`src/rtl/cache_fill_ctrl_pkg.sv`:
```
// Shared definitions for the cache line fill controller.
//   - fill_state_e : FSM encoding (IDLE, FILL)
//   - clog2_min1   : index width helper that never returns 0, so 1-entry
//                    ranges still get a 1-bit field
//   - WORD_IDX_W, ID_W, OUT_W : widths for the default configuration
//                    (8 words/line, 2 requesters, 4 outstanding reads)
package cache_fill_ctrl_pkg;

  typedef enum logic {
    IDLE = 1'b0,
    FILL = 1'b1
  } fill_state_e;

  function automatic int clog2_min1(input int v);
    return (v <= 2) ? 1 : $clog2(v);
  endfunction

  localparam int WORD_IDX_W = clog2_min1(8);
  localparam int ID_W       = clog2_min1(2);
  localparam int OUT_W      = clog2_min1(4 + 1);

endpackage

```
`src/rtl/cache_fill_ctrl_rr_arbiter.sv`:
```
// Round-robin arbiter: picks the first asserted request at or after the
// pointer, wrapping past N_REQ-1 back to 0.
//   req_i   : request vector
//   ptr_i   : highest-priority index this cycle
//   grant_o : chosen index (0 when nothing is requested)
//   any_o   : at least one request is asserted
module rr_arbiter
  import cache_fill_ctrl_pkg::*;
#(
  parameter int N_REQ = 2,
  parameter int GID_W = 1
) (
  input  logic [N_REQ-1:0] req_i,
  input  logic [GID_W-1:0] ptr_i,
  output logic [GID_W-1:0] grant_o,
  output logic             any_o
);

  always_comb begin
    grant_o = '0;
    any_o   = 1'b0;
    for (int k = 0; k < N_REQ; k++) begin
      if (!any_o && req_i[(int'(ptr_i) + k) % N_REQ]) begin
        any_o   = 1'b1;
        grant_o = GID_W'((int'(ptr_i) + k) % N_REQ);
      end
    end
  end

endmodule

```
`src/rtl/cache_fill_ctrl.sv`:
```
// Multi-requester cache line fill controller.
// Arbitrates round-robin among N_REQ miss sources, then fetches the whole
// block-aligned line from an in-order pipelined memory with up to MAX_OUT
// reads in flight, driving data/tag array write strobes as words return.
//   clk, rst           : clock, asynchronous active-high reset
//   miss_detected      : per-requester miss, held until its fill_done
//   miss_address       : per-requester byte address, packed ADDR_W each
//   mem_req_valid/ready, memory_address : read request handshake
//   memory_data, memory_data_valid      : in-order read returns
//   fsm_busy, grant_id : grant cycle through last write; served requester
//   write_data_array, word_num          : data array write strobe + index
//   write_tag_array, fill_done          : final write, one-hot done pulse
module cache_fill_ctrl
  import cache_fill_ctrl_pkg::*;
#(
  parameter  int ADDR_W  = 16,
  parameter  int DATA_W  = 16,
  parameter  int WORD_B  = 2,
  parameter  int WORDS   = 8,
  parameter  int N_REQ   = 2,
  parameter  int MAX_OUT = 4,
  localparam int IDX_W   = clog2_min1(WORDS),
  localparam int GID_W   = clog2_min1(N_REQ)
) (
  input  logic                    clk,
  input  logic                    rst,
  input  logic [N_REQ-1:0]        miss_detected,
  input  logic [N_REQ*ADDR_W-1:0] miss_address,
  output logic                    mem_req_valid,
  input  logic                    mem_req_ready,
  output logic [ADDR_W-1:0]       memory_address,
  input  logic [DATA_W-1:0]       memory_data,
  input  logic                    memory_data_valid,
  output logic                    fsm_busy,
  output logic [GID_W-1:0]        grant_id,
  output logic                    write_data_array,
  output logic                    write_tag_array,
  output logic [IDX_W-1:0]        word_num,
  output logic [N_REQ-1:0]        fill_done
);

  localparam int ICNT_W = $clog2(WORDS + 1);
  localparam int OCNT_W = $clog2(MAX_OUT + 1);
  localparam logic [ADDR_W-1:0] LINE_MASK = ADDR_W'(WORDS * WORD_B - 1);

  fill_state_e       state_q, state_d;
  logic [GID_W-1:0]  rr_q, rr_d;
  logic [GID_W-1:0]  grant_q, grant_d;
  logic [ADDR_W-1:0] base_q, base_d;
  logic [ICNT_W-1:0] issue_q, issue_d;
  logic [IDX_W-1:0]  ret_q, ret_d;
  logic [OCNT_W-1:0] outst_q, outst_d;

  logic [GID_W-1:0]  arb_gnt;
  logic              arb_any;
  logic [ADDR_W-1:0] arb_addr;
  logic              hs;
  logic              ret;

  // Returned words go straight from memory to the data array in the parent;
  // the port is carried here only so the interface is complete.
  logic unused_data;
  assign unused_data = ^memory_data;

  rr_arbiter #(
    .N_REQ (N_REQ),
    .GID_W (GID_W)
  ) u_arb (
    .req_i   (miss_detected),
    .ptr_i   (rr_q),
    .grant_o (arb_gnt),
    .any_o   (arb_any)
  );

  always_comb begin
    arb_addr = '0;
    for (int i = 0; i < N_REQ; i++) begin
      if (int'(arb_gnt) == i) arb_addr = miss_address[i*ADDR_W +: ADDR_W];
    end
  end

  always_comb begin
    state_d          = state_q;
    rr_d             = rr_q;
    grant_d          = grant_q;
    base_d           = base_q;
    issue_d          = issue_q;
    ret_d            = ret_q;
    outst_d          = outst_q;
    fsm_busy         = 1'b0;
    grant_id         = grant_q;
    mem_req_valid    = 1'b0;
    memory_address   = '0;
    write_data_array = 1'b0;
    write_tag_array  = 1'b0;
    word_num         = '0;
    fill_done        = '0;
    hs               = 1'b0;
    ret              = 1'b0;

    case (state_q)
      IDLE: begin
        // Grant is visible in the same cycle the miss is seen.
        if (arb_any) begin
          fsm_busy = 1'b1;
          grant_id = arb_gnt;
          grant_d  = arb_gnt;
          base_d   = arb_addr & ~LINE_MASK;
          rr_d     = (int'(arb_gnt) == N_REQ - 1) ? '0 : arb_gnt + GID_W'(1);
          state_d  = FILL;
        end
      end
      FILL: begin
        fsm_busy      = 1'b1;
        mem_req_valid = (issue_q < ICNT_W'(WORDS)) && (outst_q < OCNT_W'(MAX_OUT));
        if (mem_req_valid) begin
          // Base is line-aligned, so the offset never carries out of the line.
          memory_address = base_q + ADDR_W'(issue_q) * ADDR_W'(WORD_B);
        end
        hs  = mem_req_valid && mem_req_ready;
        ret = memory_data_valid;
        if (hs) issue_d = issue_q + ICNT_W'(1);
        if (ret) begin
          write_data_array = 1'b1;
          word_num         = ret_q;
          ret_d            = ret_q + IDX_W'(1);
        end
        case ({hs, ret})
          2'b10:   outst_d = outst_q + OCNT_W'(1);
          2'b01:   outst_d = outst_q - OCNT_W'(1);
          default: outst_d = outst_q;
        endcase
        if (ret && (ret_q == IDX_W'(WORDS - 1))) begin
          write_tag_array = 1'b1;
          for (int i = 0; i < N_REQ; i++) fill_done[i] = (int'(grant_q) == i);
          state_d = IDLE;
          issue_d = '0;
          ret_d   = '0;
          outst_d = '0;
        end
      end
      default: state_d = IDLE;
    endcase
  end

  always_ff @(posedge clk or posedge rst) begin
    if (rst) begin
      state_q <= IDLE;
      rr_q    <= '0;
      grant_q <= '0;
      issue_q <= '0;
      ret_q   <= '0;
      outst_q <= '0;
    end else begin
      state_q <= state_d;
      rr_q    <= rr_d;
      grant_q <= grant_d;
      issue_q <= issue_d;
      ret_q   <= ret_d;
      outst_q <= outst_d;
    end
  end

  // Line base is only consumed while FILL is active, so it carries no reset.
  always_ff @(posedge clk) begin
    base_q <= base_d;
  end

endmodule

```
`config.mk`:
```
export PLATFORM = asap7
export DESIGN_NAME = cache_fill_ctrl
export DESIGN_NICKNAME = d
export VERILOG_FILES = /design/src/rtl/cache_fill_ctrl_pkg.sv /design/src/rtl/cache_fill_ctrl_rr_arbiter.sv /design/src/rtl/cache_fill_ctrl.sv
export SDC_FILE = /design/constraint.sdc
export NUM_CORES = 1
export LEC_CHECK = 0
export ABC_AREA = 1
export BUFFER_PORTS_ARGS = -buffer_cell BUFx2_ASAP7_75t_R
export CORE_UTILIZATION = 50
export CORNER = BC
export CTS_CLUSTER_DIAMETER = 10
export DETAILED_ROUTE_END_ITERATION = 8
export PLACE_DENSITY = 0.82
export SETUP_SLACK_MARGIN = 50.0
export SYNTH_ARGS = -nofsm -noshare
export SYNTH_HDL_FRONTEND = slang
export SYNTH_HIERARCHICAL = 1
export SYNTH_MINIMUM_KEEP_SIZE = 0
export SYNTH_SLANG_ARGS = --single-unit
```
`constraint.sdc`:
```
# times in ps, capacitances in fF
create_clock -name clk -period 230 [get_ports clk]
set_clock_uncertainty 5 [all_clocks]
set_input_delay 23 -clock clk [delete_from_list [all_inputs] [get_ports clk]]
set_output_delay 23 -clock clk [all_outputs]
set_load 5 [all_outputs]
```
`asap7_excerpts/config.mk`:
```
# From asap7/config.mk (excerpt)
# The design's config.mk overrides what is set with ?=.
export DONT_USE_CELLS          = *x1p*_ASAP7* *xp*_ASAP7*
export DONT_USE_CELLS          += SDF* ICG*
export MIN_ROUTING_LAYER       ?= M2
export MIN_CLK_ROUTING_LAYER   ?= M4
export MAX_ROUTING_LAYER       ?= M7
```
`asap7_excerpts/tech.lef`:
```
# From asap7/lef/asap7_tech_1x_201209.lef (excerpt)
LAYER M1
  TYPE ROUTING ;
  DIRECTION VERTICAL ;
  PITCH 0.036 ;
  WIDTH 0.018 ;
END M1
LAYER M2
  TYPE ROUTING ;
  DIRECTION HORIZONTAL ;
  WIDTH 0.018 ;
  PITCH 0.045 0.036 ;
END M2
LAYER M3
  TYPE ROUTING ;
  DIRECTION VERTICAL ;
  PITCH 0.036 ;
  WIDTH 0.018 ;
END M3
LAYER M4
  TYPE ROUTING ;
  DIRECTION HORIZONTAL ;
  PITCH 0.048 ;
  WIDTH 0.024 ;
END M4
LAYER M5
  TYPE ROUTING ;
  DIRECTION VERTICAL ;
  PITCH 0.048 ;
  WIDTH 0.024 ;
END M5
LAYER M6
  TYPE ROUTING ;
  DIRECTION HORIZONTAL ;
  PITCH 0.064 ;
  WIDTH 0.032 ;
END M6
LAYER M7
  TYPE ROUTING ;
  DIRECTION VERTICAL ;
  PITCH 0.064 ;
  WIDTH 0.032 ;
  TYPE ROUTING ;
  DIRECTION VERTICAL ;
END M7
# From asap7/lef/asap7sc7p5t_28_R_1x_220121a.lef (excerpt)
SITE asap7sc7p5t
  CLASS CORE ;
  SIZE 0.054 BY 0.270 ;
END asap7sc7p5t
```
`asap7_excerpts/setRC.tcl`:
```
# From asap7/setRC.tcl (excerpt)
# Resistance in kohm and capacitance in fF, per um of wire. Final timing uses extracted values instead.
set_layer_rc -layer M2 -resistance 4.62311E-02 -capacitance 1.84542E-01
set_layer_rc -layer M3 -resistance 3.63251E-02 -capacitance 1.53955E-01
set_layer_rc -layer M4 -resistance 2.03083E-02 -capacitance 1.89434E-01
set_layer_rc -layer M5 -resistance 1.93005E-02 -capacitance 1.71593E-01
set_layer_rc -layer M6 -resistance 1.18619E-02 -capacitance 1.76146E-01
set_layer_rc -layer M7 -resistance 1.25311E-02 -capacitance 1.47030E-01
set_wire_rc -signal -resistance 3.23151E-02 -capacitance 1.73323E-01
set_wire_rc -clock -resistance 5.13971E-02 -capacitance 1.44549E-01
```
`asap7_excerpts/cells.lib`:
```
/* Excerpt of the cell library that the flow read, with its values unchanged. It holds, for a
   selection of cell families, the type with the most instances after synthesis of run 1. It also
   covers part of the worst setup path after synthesis of run 1. Delay tables are given for some
   arcs of that path, cut to the rows and columns near its slews and loads. Of an arc's conditions,
   only those that set its delay on the path are kept. Further tables are examples, with their first
   few index points only. Units and nominal conditions, the same in each file, are given once. Other
   cells, attributes and tables are omitted. */
/* asap7/lib/NLDM/asap7sc7p5t_AO_RVT_FF_nldm_211120.lib.gz */
library (asap7sc7p5t_AO_RVT_FF_nldm_211120) {
  delay_model : table_lookup;
  capacitive_load_unit (1,ff);
  leakage_power_unit : "1pW";
  time_unit : "1ps";
  voltage_unit : "1V";
  input_threshold_pct_fall : 50;
  input_threshold_pct_rise : 50;
  nom_temperature : 0;
  nom_voltage : 0.77;
  output_threshold_pct_fall : 50;
  output_threshold_pct_rise : 50;
  slew_lower_threshold_pct_fall : 10;
  slew_lower_threshold_pct_rise : 10;
  slew_upper_threshold_pct_fall : 90;
  slew_upper_threshold_pct_rise : 90;
  operating_conditions (PVT_0P77V_0C) {
    process : 1;
    temperature : 0;
    voltage : 0.77;
  }
  lu_table_template (delay_template_7x7_x1) {
    variable_1 : input_net_transition;
    variable_2 : total_output_net_capacitance;
  }
  cell (AO21x1_ASAP7_75t_R) {
    area : 0.08748;
    pin (Y) {
      direction : output;
      function : "(A1 * A2) + (B)";
      timing () {
        related_pin : "B";
        timing_sense : positive_unate;
        timing_type : combinational;
        when : "(!A1 * A2)";
        cell_rise (delay_template_7x7_x1) {
          index_1 ("10, 20");
          index_2 ("2.88, 5.76");
          values ( \
            "17.8686, 25.4949", \
            "20.0729, 27.7224" \
          );
        }
      }
    }
    pin (A1) {
      direction : input;
      capacitance : 0.620008;
      rise_capacitance : 0.620008;
      fall_capacitance : 0.611597;
    }
    pin (A2) {
      direction : input;
      capacitance : 0.634173;
      rise_capacitance : 0.634173;
      fall_capacitance : 0.634001;
    }
    pin (B) {
      direction : input;
      capacitance : 0.634463;
      rise_capacitance : 0.626818;
      fall_capacitance : 0.634463;
    }
  }
}
/* asap7/lib/NLDM/asap7sc7p5t_INVBUF_RVT_FF_nldm_220122.lib.gz */
library (asap7sc7p5t_INVBUF_RVT_FF_nldm_211120) {
  lu_table_template (delay_template_7x7_x1) {
    variable_1 : input_net_transition;
    variable_2 : total_output_net_capacitance;
  }
  cell (BUFx2_ASAP7_75t_R) {
    area : 0.0729;
    pin (Y) {
      direction : output;
      function : "A";
      timing () {
        related_pin : "A";
        timing_sense : positive_unate;
        timing_type : combinational;
        cell_rise (delay_template_7x7_x1) {
          index_1 ("5, 10, 20");
          index_2 ("2.88, 5.76, 11.52, 23.04");
          values ( \
            "15.1458, 19.2469, 27.0069, 42.2618", \
            "16.6819, 20.7855, 28.5441, 43.7948", \
            "19.4002, 23.4934, 31.2509, 46.5124" \
          );
        }
      }
    }
    pin (A) {
      direction : input;
      capacitance : 0.577042;
      rise_capacitance : 0.577042;
      fall_capacitance : 0.576706;
    }
  }
  cell (INVx1_ASAP7_75t_R) {
    area : 0.04374;
    leakage_power () {
      value : 32.6162;
    }
    pin (Y) {
      direction : output;
      function : "!A";
      timing () {
        related_pin : "A";
        timing_sense : negative_unate;
        timing_type : combinational;
        cell_rise (delay_template_7x7_x1) {
          index_1 ("20, 40");
          index_2 ("0.72, 1.44, 2.88");
          values ( \
            "8.68634, 11.5546, 16.0743", \
            "11.5826, 15.3862, 21.4407" \
          );
        }
      }
    }
    pin (A) {
      direction : input;
      capacitance : 0.683716;
      rise_capacitance : 0.683678;
      fall_capacitance : 0.683716;
    }
  }
}
/* asap7/lib/NLDM/asap7sc7p5t_OA_RVT_FF_nldm_211120.lib.gz */
library (asap7sc7p5t_OA_RVT_FF_nldm_211120) {
  cell (OA21x2_ASAP7_75t_R) {
    area : 0.10206;
    leakage_power () {
      value : 118.393;
    }
    pin (Y) {
      direction : output;
      function : "(A1 * B) + (A2 * B)";
    }
    pin (A1) {
      direction : input;
      capacitance : 0.618357;
      rise_capacitance : 0.61012;
      fall_capacitance : 0.618357;
    }
    pin (A2) {
      direction : input;
      capacitance : 0.64849;
      rise_capacitance : 0.64849;
      fall_capacitance : 0.648421;
    }
    pin (B) {
      direction : input;
      capacitance : 0.636321;
      rise_capacitance : 0.636321;
      fall_capacitance : 0.629252;
    }
  }
}
/* asap7/lib/NLDM/asap7sc7p5t_SIMPLE_RVT_FF_nldm_211120.lib.gz */
library (asap7sc7p5t_SIMPLE_RVT_FF_nldm_250407) {
  lu_table_template (delay_template_7x7) {
    variable_1 : input_net_transition;
    variable_2 : total_output_net_capacitance;
  }
  cell (AND3x1_ASAP7_75t_R) {
    area : 0.08748;
    pin (Y) {
      direction : output;
      function : "(A * B * C)";
      timing () {
        related_pin : "B";
        timing_sense : positive_unate;
        timing_type : combinational;
        cell_rise (delay_template_7x7) {
          index_1 ("20, 40, 80");
          index_2 ("1.44, 2.88");
          values ( \
            "22.1907, 26.653", \
            "24.9614, 29.5257", \
            "28.9676, 33.5729" \
          );
        }
      }
    }
    pin (A) {
      direction : input;
      capacitance : 0.653322;
      rise_capacitance : 0.652422;
      fall_capacitance : 0.653322;
    }
    pin (B) {
      direction : input;
      capacitance : 0.612447;
      rise_capacitance : 0.612447;
      fall_capacitance : 0.601276;
    }
    pin (C) {
      direction : input;
      capacitance : 0.645417;
      rise_capacitance : 0.645417;
      fall_capacitance : 0.633478;
    }
  }
  cell (NAND2x1_ASAP7_75t_R) {
    area : 0.08748;
    cell_leakage_power : 73.0228;
    leakage_power () {
      value : 73.0228;
    }
    pin (Y) {
      direction : output;
      function : "(!A) + (!B)";
    }
    pin (A) {
      direction : input;
      capacitance : 1.07898;
      rise_capacitance : 1.07898;
      fall_capacitance : 1.04531;
    }
    pin (B) {
      direction : input;
      capacitance : 1.08055;
      rise_capacitance : 1.07894;
      fall_capacitance : 1.08055;
    }
  }
  cell (NOR2x1_ASAP7_75t_R) {
    area : 0.08748;
    cell_leakage_power : 45.8729;
    leakage_power () {
      value : 45.8729;
    }
    pin (Y) {
      direction : output;
      function : "(!A * !B)";
    }
    pin (A) {
      direction : input;
      capacitance : 1.08944;
      rise_capacitance : 1.05275;
      fall_capacitance : 1.08944;
    }
    pin (B) {
      direction : input;
      capacitance : 1.10419;
      rise_capacitance : 1.10419;
      fall_capacitance : 1.10223;
    }
  }
}
/* asap7/lib/NLDM/asap7sc7p5t_SEQ_RVT_FF_nldm_220123.lib */
library (asap7sc7p5t_SEQ_RVT_FF_nldm_220123) {
  power_lut_template (passive_power_template_7x1) {
    variable_1 : input_transition_time;
  }
  cell (DFFASRHQNx1_ASAP7_75t_R) {
    area : 0.37908;
    leakage_power () {
      value : 190.671;
    }
    pin (QN) {
      direction : output;
      function : "IQN";
    }
    pin (CLK) {
      direction : input;
      capacitance : 0.503152;
      rise_capacitance : 0.503152;
      fall_capacitance : 0.502958;
      internal_power () {
        when : "(!D * !RESETN * !SETN * !QN)";
        rise_power (passive_power_template_7x1) {
          index_1 ("5, 10, 20");
          values ( \
            "0.3345, 0.32966, 0.324972" \
          );
        }
      }
    }
    pin (D) {
      direction : input;
      capacitance : 0.623429;
      rise_capacitance : 0.623429;
      fall_capacitance : 0.620511;
    }
    pin (RESETN) {
      direction : input;
      capacitance : 0.802909;
      rise_capacitance : 0.802909;
      fall_capacitance : 0.800303;
    }
    pin (SETN) {
      direction : input;
      capacitance : 1.16446;
      rise_capacitance : 1.16211;
      fall_capacitance : 1.16446;
    }
    ff (IQN,IQNN) {
      clear : "!SETN";
      clocked_on : "CLK";
      next_state : "!D";
      preset : "!RESETN";
    }
  }
}
```
Yosys cells after proc, flatten, opt, wreduce, memory -nomap -nowiden
Cells that the tools add are included.

Register bits after elaboration: 25. Bits of input ports: 54. Output and inout bits: 26. Word-level logic and storage cells: 70.

Reductions and logical operators: 12. Add/sub/neg operators: 7. $lt $le $gt $ge: 4. Equality and inequality tests: 3. Bitwise operators: 3. Multiplexer cells: 34.

Operator list (count): $mux W16 (3); $mux W1 (19); $add A16 B5 Y16 (1); $mux W3 (5); $mux W4 (2); $reduce_and A2 Y1 (4); $add A3 B1 Y3 const B (2); $pmux W3 S2 (1); $add A4 B1 Y4 const B (1); $logic_and A1 B1 Y1 (4); $lt A4 B4 Y1 const B (1); $mux W2 (2); $pmux W1 S2 (2); $reduce_bool A2 Y1 (2); $eq A3 B3 Y1 const B (1); $lt A2 B3 Y1 const B (1); $lt A3 B3 Y1 const B (1); $reduce_bool A3 Y1 (1); $sub A3 B1 Y3 const B (1); $add A1 B1 Y1 const B (2); $eq A2 B1 Y1 const B (1); $eq A2 B2 Y1 const B (1); $lt A1 B2 Y1 const B (1); $not A1 Y1 (2); other kinds (2) (2).

Longest topological paths before layout
Gate-level depths: netlist of run 1.

Depth after elaboration: 9. Depth in mapped cells: 9. Depth with buffers taken out: 8.

By module
Netlist of run 1, hierarchy kept.

Modules (own cells, without submodules): cache_fill_ctrl (sequential area each 8.427 um^2, times used 1, area an instance 24.596 um^2, cells each 194); rr_arbiter (sequential area each 0.000 um^2, times used 1, area an instance 0.306 um^2, cells each 4).

Least setup slack after synthesis of run 1
Ideal clock, no wire load.

Kind: register to output. From: register rr_q. To: output grant_id. Arrival time: 161.0 ps. Path slack: 41.0 ps. Data required time: 202.0 ps. Path buffers: 2. Cell stages (with the launch flop): 8. Cells stage by stage: DFFASRHQNx1 INVx1 INVx1 AOI21x1 BUFx2 BUFx2 AND3x1 AO21x1.

Longest elaborated chain between the ends: 8. Elaborated cells on any way between the ends: 14. Those cells by class: 1 x add/sub; 11 x mux; 2 x reduce/logical.

RTL lines: from (decl) (line cache_fill_ctrl.sv:47) `logic [GID_W-1:0] rr_q, rr_d;`; from (signal assigned) (line cache_fill_ctrl.sv:156) `rr_q <= rr_d;`; $add A1 B1 Y1 or $mux W1 (tied branches) (line cache_fill_ctrl_rr_arbiter.sv:23, cache_fill_ctrl_rr_arbiter.sv:25); $mux W1 (implied by the code) (2 in series) (line cache_fill_ctrl_rr_arbiter.sv:23) `if (!any_o && req_i[(int'(ptr_i) + k) % N_REQ]) begin`; $mux W1 (implied by the code) or $logic_not A1 Y1 (tied branches) (line cache_fill_ctrl_rr_arbiter.sv:23); $logic_and A1 B1 Y1 (line cache_fill_ctrl_rr_arbiter.sv:23); $mux W1 * (line cache_fill_ctrl_rr_arbiter.sv:23); via arb_gnt (line cache_fill_ctrl.sv:54) `logic [GID_W-1:0] arb_gnt;`; $mux W1 * (line cache_fill_ctrl.sv:104) `if (arb_any) begin`; $mux W1 * (line cache_fill_ctrl.sv:101) `case (state_q)`; to (decl) (line cache_fill_ctrl.sv:35) `output logic [GID_W-1:0] grant_id,`.

The timed path passes the listed nets; every way through them passes the cells marked *. The select of a mux whose other input is x is not followed.

Final worst setup path of run 1
From: register issue_q[3]. To: output memory_address[13].

Longest elaborated chain between the ends: 4. Elaborated cells on any way between the ends: 5. Those cells by class: 1 x add/sub; 1 x order compare; 2 x mux; 1 x reduce/logical.

RTL lines: from (decl) (line cache_fill_ctrl.sv:50) `logic [ICNT_W-1:0] issue_q, issue_d;`; from (signal assigned) (line cache_fill_ctrl.sv:158) `issue_q <= issue_d;`; parallel branches: the longest is 2 deep, another holds $add A16 B5 Y16; $mux W16 * (line cache_fill_ctrl.sv:116) `if (mem_req_valid) begin`; $mux W16 * (line cache_fill_ctrl.sv:101); to (decl) (line cache_fill_ctrl.sv:31) `output logic [ADDR_W-1:0] memory_address,`.

Mark *: on every way between the ends.

Cells and area after synthesis of run 1, for the excerpt's cell types
Instances and area: INVx1 (count 33, area of all instances 1.443 um^2); NAND2x1 (count 22, area of all instances 1.925 um^2); NOR2x1 (count 18, area of all instances 1.575 um^2); OA21x2 (count 17, area of all instances 1.735 um^2); DFFASRHQNx1 (count 13, area of all instances 4.928 um^2); BUFx2 (count 5, area of all instances 0.364 um^2); AND3x1 (count 4, area of all instances 0.350 um^2); AO21x1 (count 2, area of all instances 0.175 um^2); other types (24) (count 84, area of all instances 12.408 um^2); all cells (count 198, area of all instances 24.903 um^2).

Worst setup path after synthesis of run 1, arc by arc
Ideal clock, no wire load.

Kind: register to output. Clock arrival at the launching flip-flop: 0.0 ps.

Arc by arc: DFFASRHQNx1 (pins CLK->QN, edges rise->fall, input transition 0.0 ps, output load 1.92 fF, cell delay 41.0 ps); INVx1 (pins A->Y, edges fall->rise, input transition 21.7 ps, output load 0.68 fF, cell delay 8.8 ps); INVx1 (pins A->Y, edges rise->fall, input transition 10.3 ps, output load 1.09 fF, cell delay 7.0 ps); AOI21x1 (pins A2->Y, edges fall->rise, input transition 8.2 ps, output load 0.58 fF, cell delay 7.9 ps); BUFx2 (pins A->Y, edges rise->rise, input transition 9.4 ps, output load 4.20 fF, cell delay 18.4 ps); BUFx2 (pins A->Y, edges rise->rise, input transition 15.5 ps, output load 8.92 fF, cell delay 26.5 ps); AND3x1 (pins B->Y, edges rise->rise, input transition 29.3 ps, output load 1.87 fF, cell delay 24.8 ps); AO21x1 (pins B->Y, edges rise->rise, input transition 16.1 ps, output load 5.62 fF, cell delay 26.5 ps).

Arrival time: 161.0 ps. Data required time: 202.0 ps. Path slack: 41.0 ps.

==> flow_metrics.py, run 1 <==
metrics = {
    "setup_path": {
        "cpMaxStageDelayCell": "DFFASRHQNx1",
        "path_buf_inv": 1,
        "max_stage_delay_ps": 50,
        "worstPathMaxFanout": 6,
        "crit_path_end_kind": "output pin",
        "start_kind": "flip-flop",
        "crit_family": "simple AND/OR/NAND/NOR gates",
        "required_ps": 202,
        "worstPathCellList": "NOR2x1 -> NAND2x2 -> NOR3x2 -> NAND3x1 -> AOI21x1 -> BUFx2",
        "critPathArrivalTime_ps": 188,
        "critPathKind": "reg -> out",
    },
    "grt": {
        "grt_util_m3_pct": 18.0,
        "grt_max_degree": 25,
        "grtUsagem4_pct": 2.38,
        "track_usage_pct": 8.35,
        "grt_pass1_vias": 2017,
        "grt_first_pass_wirelength_um": 857,
        "grt_use_m2_pct": 16.2,
        "busiest_layer": "M3",
        "grt-ovfl-total": 0,
    },
    "drt": {
        "wl_um": 544,
        "wl_m3_um": 281,
        "post_drt_wl_per_cell_um": 1.50,
        "vias": 2077,
        "wl_m4_um": 45,
        "first_pass_iters": 2,
        "drc_errors": 0,
        "drtIter0Drc": 13,
        "ant_nets": 0,
        "routed_via_density": 5.72,
        "wl_m2_um": 181,
    },
    "synth": {
        "synth_cell_type_count": 32,
        "ys_ff_latch": 25,
        "syn_inst": 198,
        "yosys.area.top_type": "DFFASRHQNx1",
        "synth_area_sq_um": 24.9,
        "synth_area_leaders": "DFFASRHQNx1, DFFHQNx1, NAND2x1",
        "synth_ff_type": "DFFASRHQNx1",
        "yosysWarnings": 33,
        "avgSynthCellArea_sq_um": 0.126,
        "async_flop_share_pct": 52.0,
        "yosysSeqAreaShare_pct": 33.8,
        "netlist.area_leader.share_pct": 19.8,
    },
    "sta": {
        "fin_crit_sh_pct": 93.9,
        "setup_violations": 0,
        "finalMaxSlewViolations": 0,
        "rsz0062_at_grt": "yes",
        "tns_ps": 0,
        "fmax_ghz": 4.63,
        "hold_viol": 0,
        "max_slew.worst_pin.slew_ps": 85.3,
        "max_slew_margin_pct": 73.3,
        "period_needed_ps": 216,
    },
    "final_layout": {
        "layout_commonest_cell": "BUFx3",
        "final_cell_mix": "BUFx3, BUFx2, INVx1",
        "final_cells": 363,
        "areaGrowthSynthToFinish_pct": 49.5,
        "fillers": 234,
        "drive_above_1_share_pct": 51.4,
        "seqCellArea_sq_um": 8.43,
        "n_antenna_cell": 0,
        "nets": 369,
        "multi_input_area_sq_um": 14.4,
    },
    "clock_tree": {
        "clk_pin_slew_ps": 34,
        "cts_tree": "done",
        "cts_buffers": 3,
        "insertion_delay_ps": 38,
        "clk_path_buf_depth": 2,
        "cts_root_buf": "BUFx2",
        "h-tree-depth": 1,
        "cts_sinks": 25,
    },
    "power": {
        "ir_drop_uv": 8410,
        "p_leak_nw": 23.0,
        "total_power_mw": 1.62,
        "powerDensity_nw_per_um2": 43600,
    },
    "floorplan": {
        "core_sq_um": 47.4,
        "pin_count": 80,
        "initial_core_util_pct": 52.6,
        "rows": 25,
        "die_w_um": 9.06,
        "dieArea_sq_um": 82.0,
        "die_y_um": 9.06,
    },
    "status": {
        "status": "completed",
    },
    "placed_design": {
        "dp_hpwl_um": 366,
        "port_buffers": 54,
        "place.gp.congestion": 0.501,
        "dp.cells": 308,
    },
    "min_path": {
        "hold_path_class": "in -> reg",
    },
    "job": {
        "maxCapViolations": 0,
    },
}
## routing by layer
layer  share of wire [%]  up-vias
M7                     0        -
M6                     0        0
M5                   6.4        0
M4                   8.3       37
M3                    52      118
M2                    33     1092
M1                     -      830
## cell usage after synthesis (all sizes together) (6+ instances only)
cell type and n:
AO22 6, INV 39, AOI21 12, AOI22 6, OAI21 6, AND2 6
DFFHQN 12, NAND3 6, DFFASRHQN 13, NOR2 20, OA21 17, BUF 9
NAND2 26
## cell families after synthesis
kind of cell | count (synthesis) | synth area share (%)
compound gates | 50 | 23.5
fa+ha+maj | 1 | 0.820
flops | 25 | 33.8
other cells | 2 | 0.351
simple gates | 67 | 27.8
xor+xnor | 5 | 3.22
buf+inv | 48 | 10.5
## stage by stage
step | worst slack (ps) | hold WS, ps | cell area [sq um] | utilization (%)
global route | 7.66 | 0.339 | 37.2 | 78.6
detailed placement | 31.8 | 33.2 | 30.3 | 64.0
CTS | 13.9 | 0.953 | 35.3 | 74.6
global placement | 32.7 | 32.9 | 30.3 | 64.0
floorplan | 51.8 | 20.3 | 25.5 | -
finish | 13.9 | 1.38 | 37.2 | 78.6
## power breakdown
group | switching (mW) | internal (mW) | total, mW | leakage (nW)
clock network | 0.0556 | 0.0761 | 0.132 | 0.587
logic | 0.576 | 0.535 | 1.11 | 19.1
registers | 0.0733 | 0.306 | 0.379 | 3.33
## cell type report
type | count | area share (%)
Clock buffer | 4 | 1.76
Inverter | 39 | 5.17
Multi-Input combinational cell | 123 | 38.7
Sequential cell | 25 | 22.6
Tap cell | 50 | 3.92
Tie cell | 14 | 1.64
Timing Repair Buffer | 107 | 26.0
Timing Repair inverter | 1 | 0.196
## flip-flops by register name, indices dropped and copies added, names as in the netlist
name,cells
state_q,1
ret_q,3
rr_q,1
issue_q,4
outst_q,3
base_q,12
grant_q,1
## repair_timing
item	4_1_cts	5_1_grt
hold buffers	13	1
pin swaps	13	13
gates resized for setup	46	17
cloned	1	0
setup endpoints to repair	31	35
hold endpoints to repair	25	1
setup buffers	25	11
## final timing paths
kind | cells past startpoint | end | slack, ps | start
worst max-delay path | 6 | memory_address[13] | 14 | issue_q[3]
worst min-delay path | 4 | base_q[15] | 1 | miss_address[31]
worst max register to register | 9 | outst_q[2] | 31 | issue_q[3]
worst min register to register | 1 | base_q[15] | 36 | base_q[15]
max in group asynchronous | 3 | issue_q[0] | 197 | rst
min in group asynchronous | 3 | rr_q | 4 | rst
## tightest hold or removal path: stages
cell	delay, ps
BUFx2	10
BUFx2	12
NAND2x1	7
AOI22x1	7
(Power assumes the default switching activity.)
==> inputs of run 2 (changes only) <==
- CORE_UTILIZATION: 50 -> 51
- CTS_BUF_LIST: unset -> BUFx8_ASAP7_75t_R
- PLACE_DENSITY: 0.82 -> 0.83
==> run 2 against run 1 <==
- critical path depth did not move
- cell area is 6.5% lower
- critical endpoint is now memory_address[12]
- die area down 1.5%
- hold slack gained 0.63 ps
- non-clock buffer count down 18
- utilization shrank 4.0 points
- critical path type unchanged
- largest power group unchanged
- wire length shrank 1.7%
- first-iteration DRC count increased to 3.2 times the previous value
- count of clock-buffer cells in the layout fell by 1
- via count decreased by 2.6%
- register-to-register slack better by 15 ps
==> flow_metrics.py, run 2 (synthesis results as in run 1) <==
metrics = {
    "status": {
        "status": "completed",
    },
    "final_layout": {
        "post-route-util_pct": 74.6,
        "final_cell_area_sq_um": 34.8,
        "drive_above_1_share_pct": 48.5,
        "nets": 351,
        "largest_register": "base_q",
        "largest_reg_flops": 12,
        "final_cell_mix": "BUFx3, BUFx2, INVx1",
        "n_antenna_cell": 0,
        "areaGrowthSynthToFinish_pct": 39.8,
        "final_cells": 345,
        "top_regs": "base_q (12), issue_q (4)",
        "layout_commonest_cell": "BUFx3",
    },
    "grt": {
        "grt-ovfl-total": 0,
        "grt_max_degree": 25,
        "track_usage_pct": 8.48,
        "grt_first_pass_wirelength_um": 855,
        "grt_pass1_vias": 2036,
    },
    "job": {
        "maxCapViolations": 0,
    },
    "floorplan": {
        "die_w_um": 8.99,
        "rows": 25,
        "die_y_um": 8.99,
        "pin_count": 80,
        "core_sq_um": 46.7,
        "initial_core_util_pct": 53.4,
        "dieArea_sq_um": 80.8,
    },
    "sta": {
        "setup_violations": 0,
        "fmax_ghz": 4.72,
        "whs_ps": 2.01,
        "period_needed_ps": 212,
        "finalMaxSlewViolations": 0,
        "rsz0062_at_grt": "yes",
        "max_slew_margin_pct": 73.7,
        "tns_ps": 0,
        "max_slew.worst_pin.slew_ps": 84.1,
        "hold_viol": 0,
        "fin_crit_sh_pct": 92.1,
    },
    "power": {
        "p_leak_nw": 20.6,
        "powerDensity_nw_per_um2": 43300,
        "ir_drop_uv": 7830,
    },
    "setup_path": {
        "max_stage_delay_ps": 49,
        "critPathKind": "reg -> out",
        "cpMaxStageDelayCell": "DFFHQNx1",
        "start_kind": "flip-flop",
        "critPathArrivalTime_ps": 184,
        "worstPathCellList": "NOR2x1 -> NAND2x2 -> NOR3x2 -> NAND2x1 -> AOI21x1 -> BUFx3",
        "crit_path_end_kind": "output pin",
        "required_ps": 202,
        "worstPathMaxFanout": 6,
    },
    "drt": {
        "ant_nets": 0,
        "drtIter0Drc": 41,
        "vias": 2024,
        "wl_um": 535,
        "post_drt_wl_per_cell_um": 1.55,
        "drc_errors": 0,
        "routed_via_density": 5.87,
        "first_pass_iters": 2,
    },
    "clock_tree": {
        "insertion_delay_ps": 36,
        "cts_root_buf": "BUFx8",
        "cts_sinks": 25,
        "h-tree-depth": 1,
        "cts_buffers": 3,
        "clk_path_buf_depth": 2,
        "cts_tree": "done",
        "clk_pin_slew_ps": 16,
    },
    "min_path": {
        "hold_path_class": "in -> reg",
    },
    "placed_design": {
        "dp_hpwl_um": 366,
        "placed_area_sq_um": 30.3,
        "dp.cells": 308,
        "port_buffers": 54,
        "place.gp.congestion": 0.507,
    },
}
[run 2: cell types whose count changed in the layout (fill, tap and decap cells not counted), sizes merged]
cell / change
INV: +1
BUF: -19
[run 2: what timing repair did]
action,4_1_cts,5_1_grt
pin swaps,9,12
hold buffers,7,0
endpoints found under the hold margin,15,0
resized for setup,30,15
endpoints found under the setup margin,30,26
gates cloned,1,0
setup buffers,19,6
[run 2: where the power goes]
part,total [mW],switching [mW],internal [mW]
sequential,0.384,0.0768,0.307
combinational,1.01,0.548,0.459
clock,0.118,0.0559,0.0617
[run 2: layout make-up]
type                       count  area (sq um)
inverter                      39          1.94
fill                         240          11.9
timing repair inverter         1        0.0729
tie                           14         0.612
sequential                    25          8.43
tap                           50          1.46
timing repair buffer          89          7.65
clock buffer                   3         0.525
clock inverter                 1        0.0729
multi-input combinational    123          14.0
[run 2: per-layer routing]
layer	vias up	routed length [um]	global-route usage [%]
M1	795	-	-
M3	111	275	18.2
M6	0	0	0
M4	36	50	2.94
M7	-	0	0
M2	1082	177	15.8
M5	0	32	4.12
[run 2: final timing paths]
| path | startpoint | end | slack [ps] | depth (start not counted) |
|---|---|---|---|---|
| min in group asynchronous | rst | ret_q[2] | 11 | 3 |
| hold / removal | miss_address[24] | base_q[8] | 2 | 4 |
| hold reg to reg | base_q[15] | base_q[15] | 33 | 1 |
| setup reg to reg | issue_q[3] | outst_q[2] | 46 | 8 |
| max in group asynchronous | rst | issue_q[0] | 193 | 3 |
| setup / recovery | base_q[6] | memory_address[12] | 18 | 6 |
[run 2: per-stage QoR]
step                total power, mW  setup slack, ps
detailed placement             1.21             32.8
finish                         1.51             18.2
global placement               1.20             33.7
floorplan                      1.07             51.8
global route                   1.55             13.7
CTS                            1.46             19.9
[run 2: worst max-delay path, delay by kind of cell (launching register included)]
family	cells	cell delay, ps
AND/OR/NAND/NOR	4	68
flip-flops	1	49
buffers and inverters	1	18
AO/OA/AOI/OAI	1	9
==> inputs of run 3 (changes only) <==
- ABC_AREA: 1 -> 0
- CORE_UTILIZATION: 51 -> 49
==> run 3 against run 2 <==
- first-iteration DRC count shrank 68%
- sequential power down 3%
- global-route usage down 1.0 points
- non-clock buffer count up 2
- wire length shrank 3.4%
- setup slack lost 10 ps
- sequential cell count unchanged
- critical path type unchanged
- critical endpoint is now memory_address[13]
- largest cell class unchanged
- largest power group unchanged
- highest routed layer unchanged
==> flow_metrics.py, run 3 <==
metrics = {
    "drt": {
        "wl_m2_um": 177,
        "first_pass_iters": 2,
        "drc_errors": 0,
        "wl_m4_um": 55,
        "routed_via_density": 5.89,
        "vias": 1848,
        "wl_um": 517,
        "wl_m3_um": 255,
        "ant_nets": 0,
        "post_drt_wl_per_cell_um": 1.65,
        "drtIter0Drc": 13,
    },
    "power": {
        "p_leak_nw": 22.1,
        "power_frac_comb_pct": 66.1,
        "p_sw_mw": 0.613,
        "ir_drop_uv": 10800,
        "netSwitchingFraction_pct": 42.3,
        "clockPowerShare_pct": 8.1,
        "powerDensity_nw_per_um2": 43300,
        "pwr-share-seq_pct": 25.8,
        "p_int_mw": 0.835,
    },
    "min_path": {
        "whs_path_depth": 4,
        "hold_path_class": "in -> reg",
        "min_from": "miss_address[14]",
        "min_to": "base_q[14]",
    },
    "synth": {
        "synth_area_sq_um": 21.7,
        "synth_area_leaders": "DFFASRHQNx1, DFFHQNx1, AOI21x1",
        "synth_simple_gate_area_share_pct": 25.0,
        "ys_ff_latch": 25,
        "synthAdderAreaFrac_pct": 0.943,
        "syn_inst": 168,
        "yosys.area.top_type": "DFFASRHQNx1",
        "avgSynthCellArea_sq_um": 0.129,
        "netlist.area_leader.share_pct": 22.8,
        "synth-compound-area-share_pct": 22.8,
        "synth.cells.most_frequent": "INVx1, AOI21x1, NAND2x1",
        "synth_cell_type_count": 30,
        "yosysSeqAreaShare_pct": 38.9,
        "async_flop_share_pct": 52.0,
        "synth_comb_area_leader": "simple AND/OR/NAND/NOR gates",
        "synthXorXnorAreaFrac_pct": 2.96,
        "yosysWarnings": 33,
        "synth_ff_type": "DFFASRHQNx1",
        "synth.most_common_cell": "INVx1",
    },
    "clock_tree": {
        "cts_tree": "done",
        "clk_path_buf_depth": 2,
        "insertion_delay_ps": 35,
        "cts_buffers": 3,
        "h-tree-depth": 1,
        "cts_sinks": 25,
        "cts_root_buf": "BUFx8",
        "clk_pin_slew_ps": 14,
    },
    "setup_path": {
        "r2r_start": "state_q",
        "critPathKind": "reg -> out",
        "required_ps": 202,
        "worstPathMaxFanout": 3,
        "crit_path_end_kind": "output pin",
        "start_kind": "flip-flop",
        "r2r-end": "ret_q[2]",
        "critPathArrivalTime_ps": 194,
        "r2r.worst_path.cells": 9,
        "ff2ff_setup_slack_ps": 36,
    },
    "sta": {
        "finalMaxSlewViolations": 0,
        "max_slew.worst_pin.slew_ps": 83.8,
        "hold_viol": 0,
        "fin_crit_sh_pct": 96.5,
        "tns_ps": 0,
        "rsz0062_at_grt": "yes",
        "setup_violations": 0,
        "max_slew_margin_pct": 73.8,
        "period_needed_ps": 222,
        "fmax_ghz": 4.50,
    },
    "floorplan": {
        "pin_count": 80,
        "die_w_um": 8.65,
        "rows": 24,
        "initial_core_util_pct": 50.7,
        "core_sq_um": 42.7,
        "dieArea_sq_um": 74.8,
        "die_y_um": 8.65,
    },
    "final_layout": {
        "largest_register": "base_q",
        "multi_input_area_sq_um": 12.3,
        "n_antenna_cell": 0,
        "layout_commonest_cell": "BUFx3",
        "areaGrowthSynthToFinish_pct": 54.3,
        "fillers": 191,
        "seqCellArea_sq_um": 8.43,
        "final_cell_mix": "BUFx3, BUFx2, BUFx6f",
        "largest_reg_flops": 12,
        "nets": 322,
        "drive_above_1_share_pct": 53.8,
        "top_regs": "base_q (12), issue_q (4)",
        "final_cells": 314,
    },
    "job": {
        "maxCapViolations": 0,
    },
    "grt": {
        "grtUsagem4_pct": 2.67,
        "grt-ovfl-total": 0,
        "grt_util_m3_pct": 13.7,
        "grt_use_m2_pct": 16.3,
        "track_usage_pct": 7.48,
        "grt_max_degree": 15,
        "grt_pass1_vias": 1671,
        "grt_first_pass_wirelength_um": 724,
        "busiest_layer": "M2",
    },
    "placed_design": {
        "dp_hpwl_um": 319,
        "dp.cells": 279,
        "port_buffers": 54,
        "place.gp.congestion": 0.496,
    },
    "status": {
        "status": "completed",
    },
}
-- run 3: cell types whose count changed after synthesis, sizes merged, moves of 4 or more --
cell,delta
OA211,+13
OAI21,-4
NAND2,-8
OR3,+6
OA21,-14
AOI21,+6
INV,-14
NOR2,-7
NAND3,-5
AO22,-6
AOI22,-6
-- run 3: kinds of logic after synthesis --
logic type / Yosys count
simple gates: 59
flops: 25
xor+xnor: 4
other cells: 2
buf+inv: 34
fa+ha+maj: 1
compound gates: 43
-- run 3: metrics by stage --
stage / setup slack [ps] / cell area [sq um] / util (%) / power [mW] / hold WS (ps)
3_3_place_gp: 36.6 / 27.3 / 63.9 / 1.03 / 32.3
2_1_floorplan: 44.9 / 22.3 / - / 0.896 / 20.6
4_1_cts: 8.30 / 31.3 / 73.2 / 1.33 / 8.84
3_5_place_dp: 35.3 / 27.3 / 63.9 / 1.04 / 32.9
6_report: 7.99 / 33.4 / 78.2 / 1.45 / 8.50
5_1_grt: 1.82 / 33.4 / 78.2 / 1.49 / 9.11
-- run 3: worst max-delay path, stage by stage, from the launching register on --
cell         delay (ps)
DFFASRHQNx1          45
OR4x1                29
OR5x1                34
OR3x1                25
AOI21x1               9
BUFx3                17
-- run 3: what timing repair did --
| item | CTS | global route |
|---|---|---|
| endpoints found under the setup margin | 24 | 41 |
| hold buffers | 1 | 0 |
| endpoints found under the hold margin | 9 | 0 |
| gates resized for setup | 55 | 32 |
| setup buffers | 19 | 10 |
| gates cloned | 1 | 0 |
| pin swaps | 7 | 11 |
-- run 3: worst max-delay path by stage --
| stage | slack (ps) | cells after the start | endpoint | startpoint |
|---|---|---|---|---|
| after floorplan | 45 | 5 | memory_address[13] | issue_q[3] |
| after global placement | 37 | 6 | memory_address[12] | state_q |
| after detailed placement | 35 | 6 | memory_address[12] | state_q |
| after CTS | 8 | 5 | memory_address[13] | issue_q[3] |
| after global routing | 2 | 5 | memory_address[13] | issue_q[3] |
| final | 8 | 5 | memory_address[13] | issue_q[3] |
-- run 3: layout make-up --
class / count / area share [%]
clock buffer: 3 / 1.57
clock inverter: 1 / 0.218
inverter: 25 / 3.58
multi-input combinational: 107 / 36.8
sequential: 25 / 25.2
tap: 48 / 4.19
tie: 14 / 1.83
timing repair buffer: 91 / 26.6
-- run 3: layer usage --
metal  share of wire [%]  vias up
M1                     -      730
M2                    34      962
M3                    49      125
M4                    11       31
M5                   5.4        0
M6                     0        0
M7                     0        -
-- run 3: power by group through the flow --
| stage | clock network [mW] | registers [mW] | logic [mW] |
|---|---|---|---|
| detailed placement | 0 | 0.389 | 0.652 |
| floorplan | 0 | 0.382 | 0.514 |
| global route | 0.123 | 0.377 | 0.986 |
| finish | 0.118 | 0.373 | 0.957 |
| global placement | 0 | 0.387 | 0.648 |
| CTS | 0.116 | 0.367 | 0.847 |
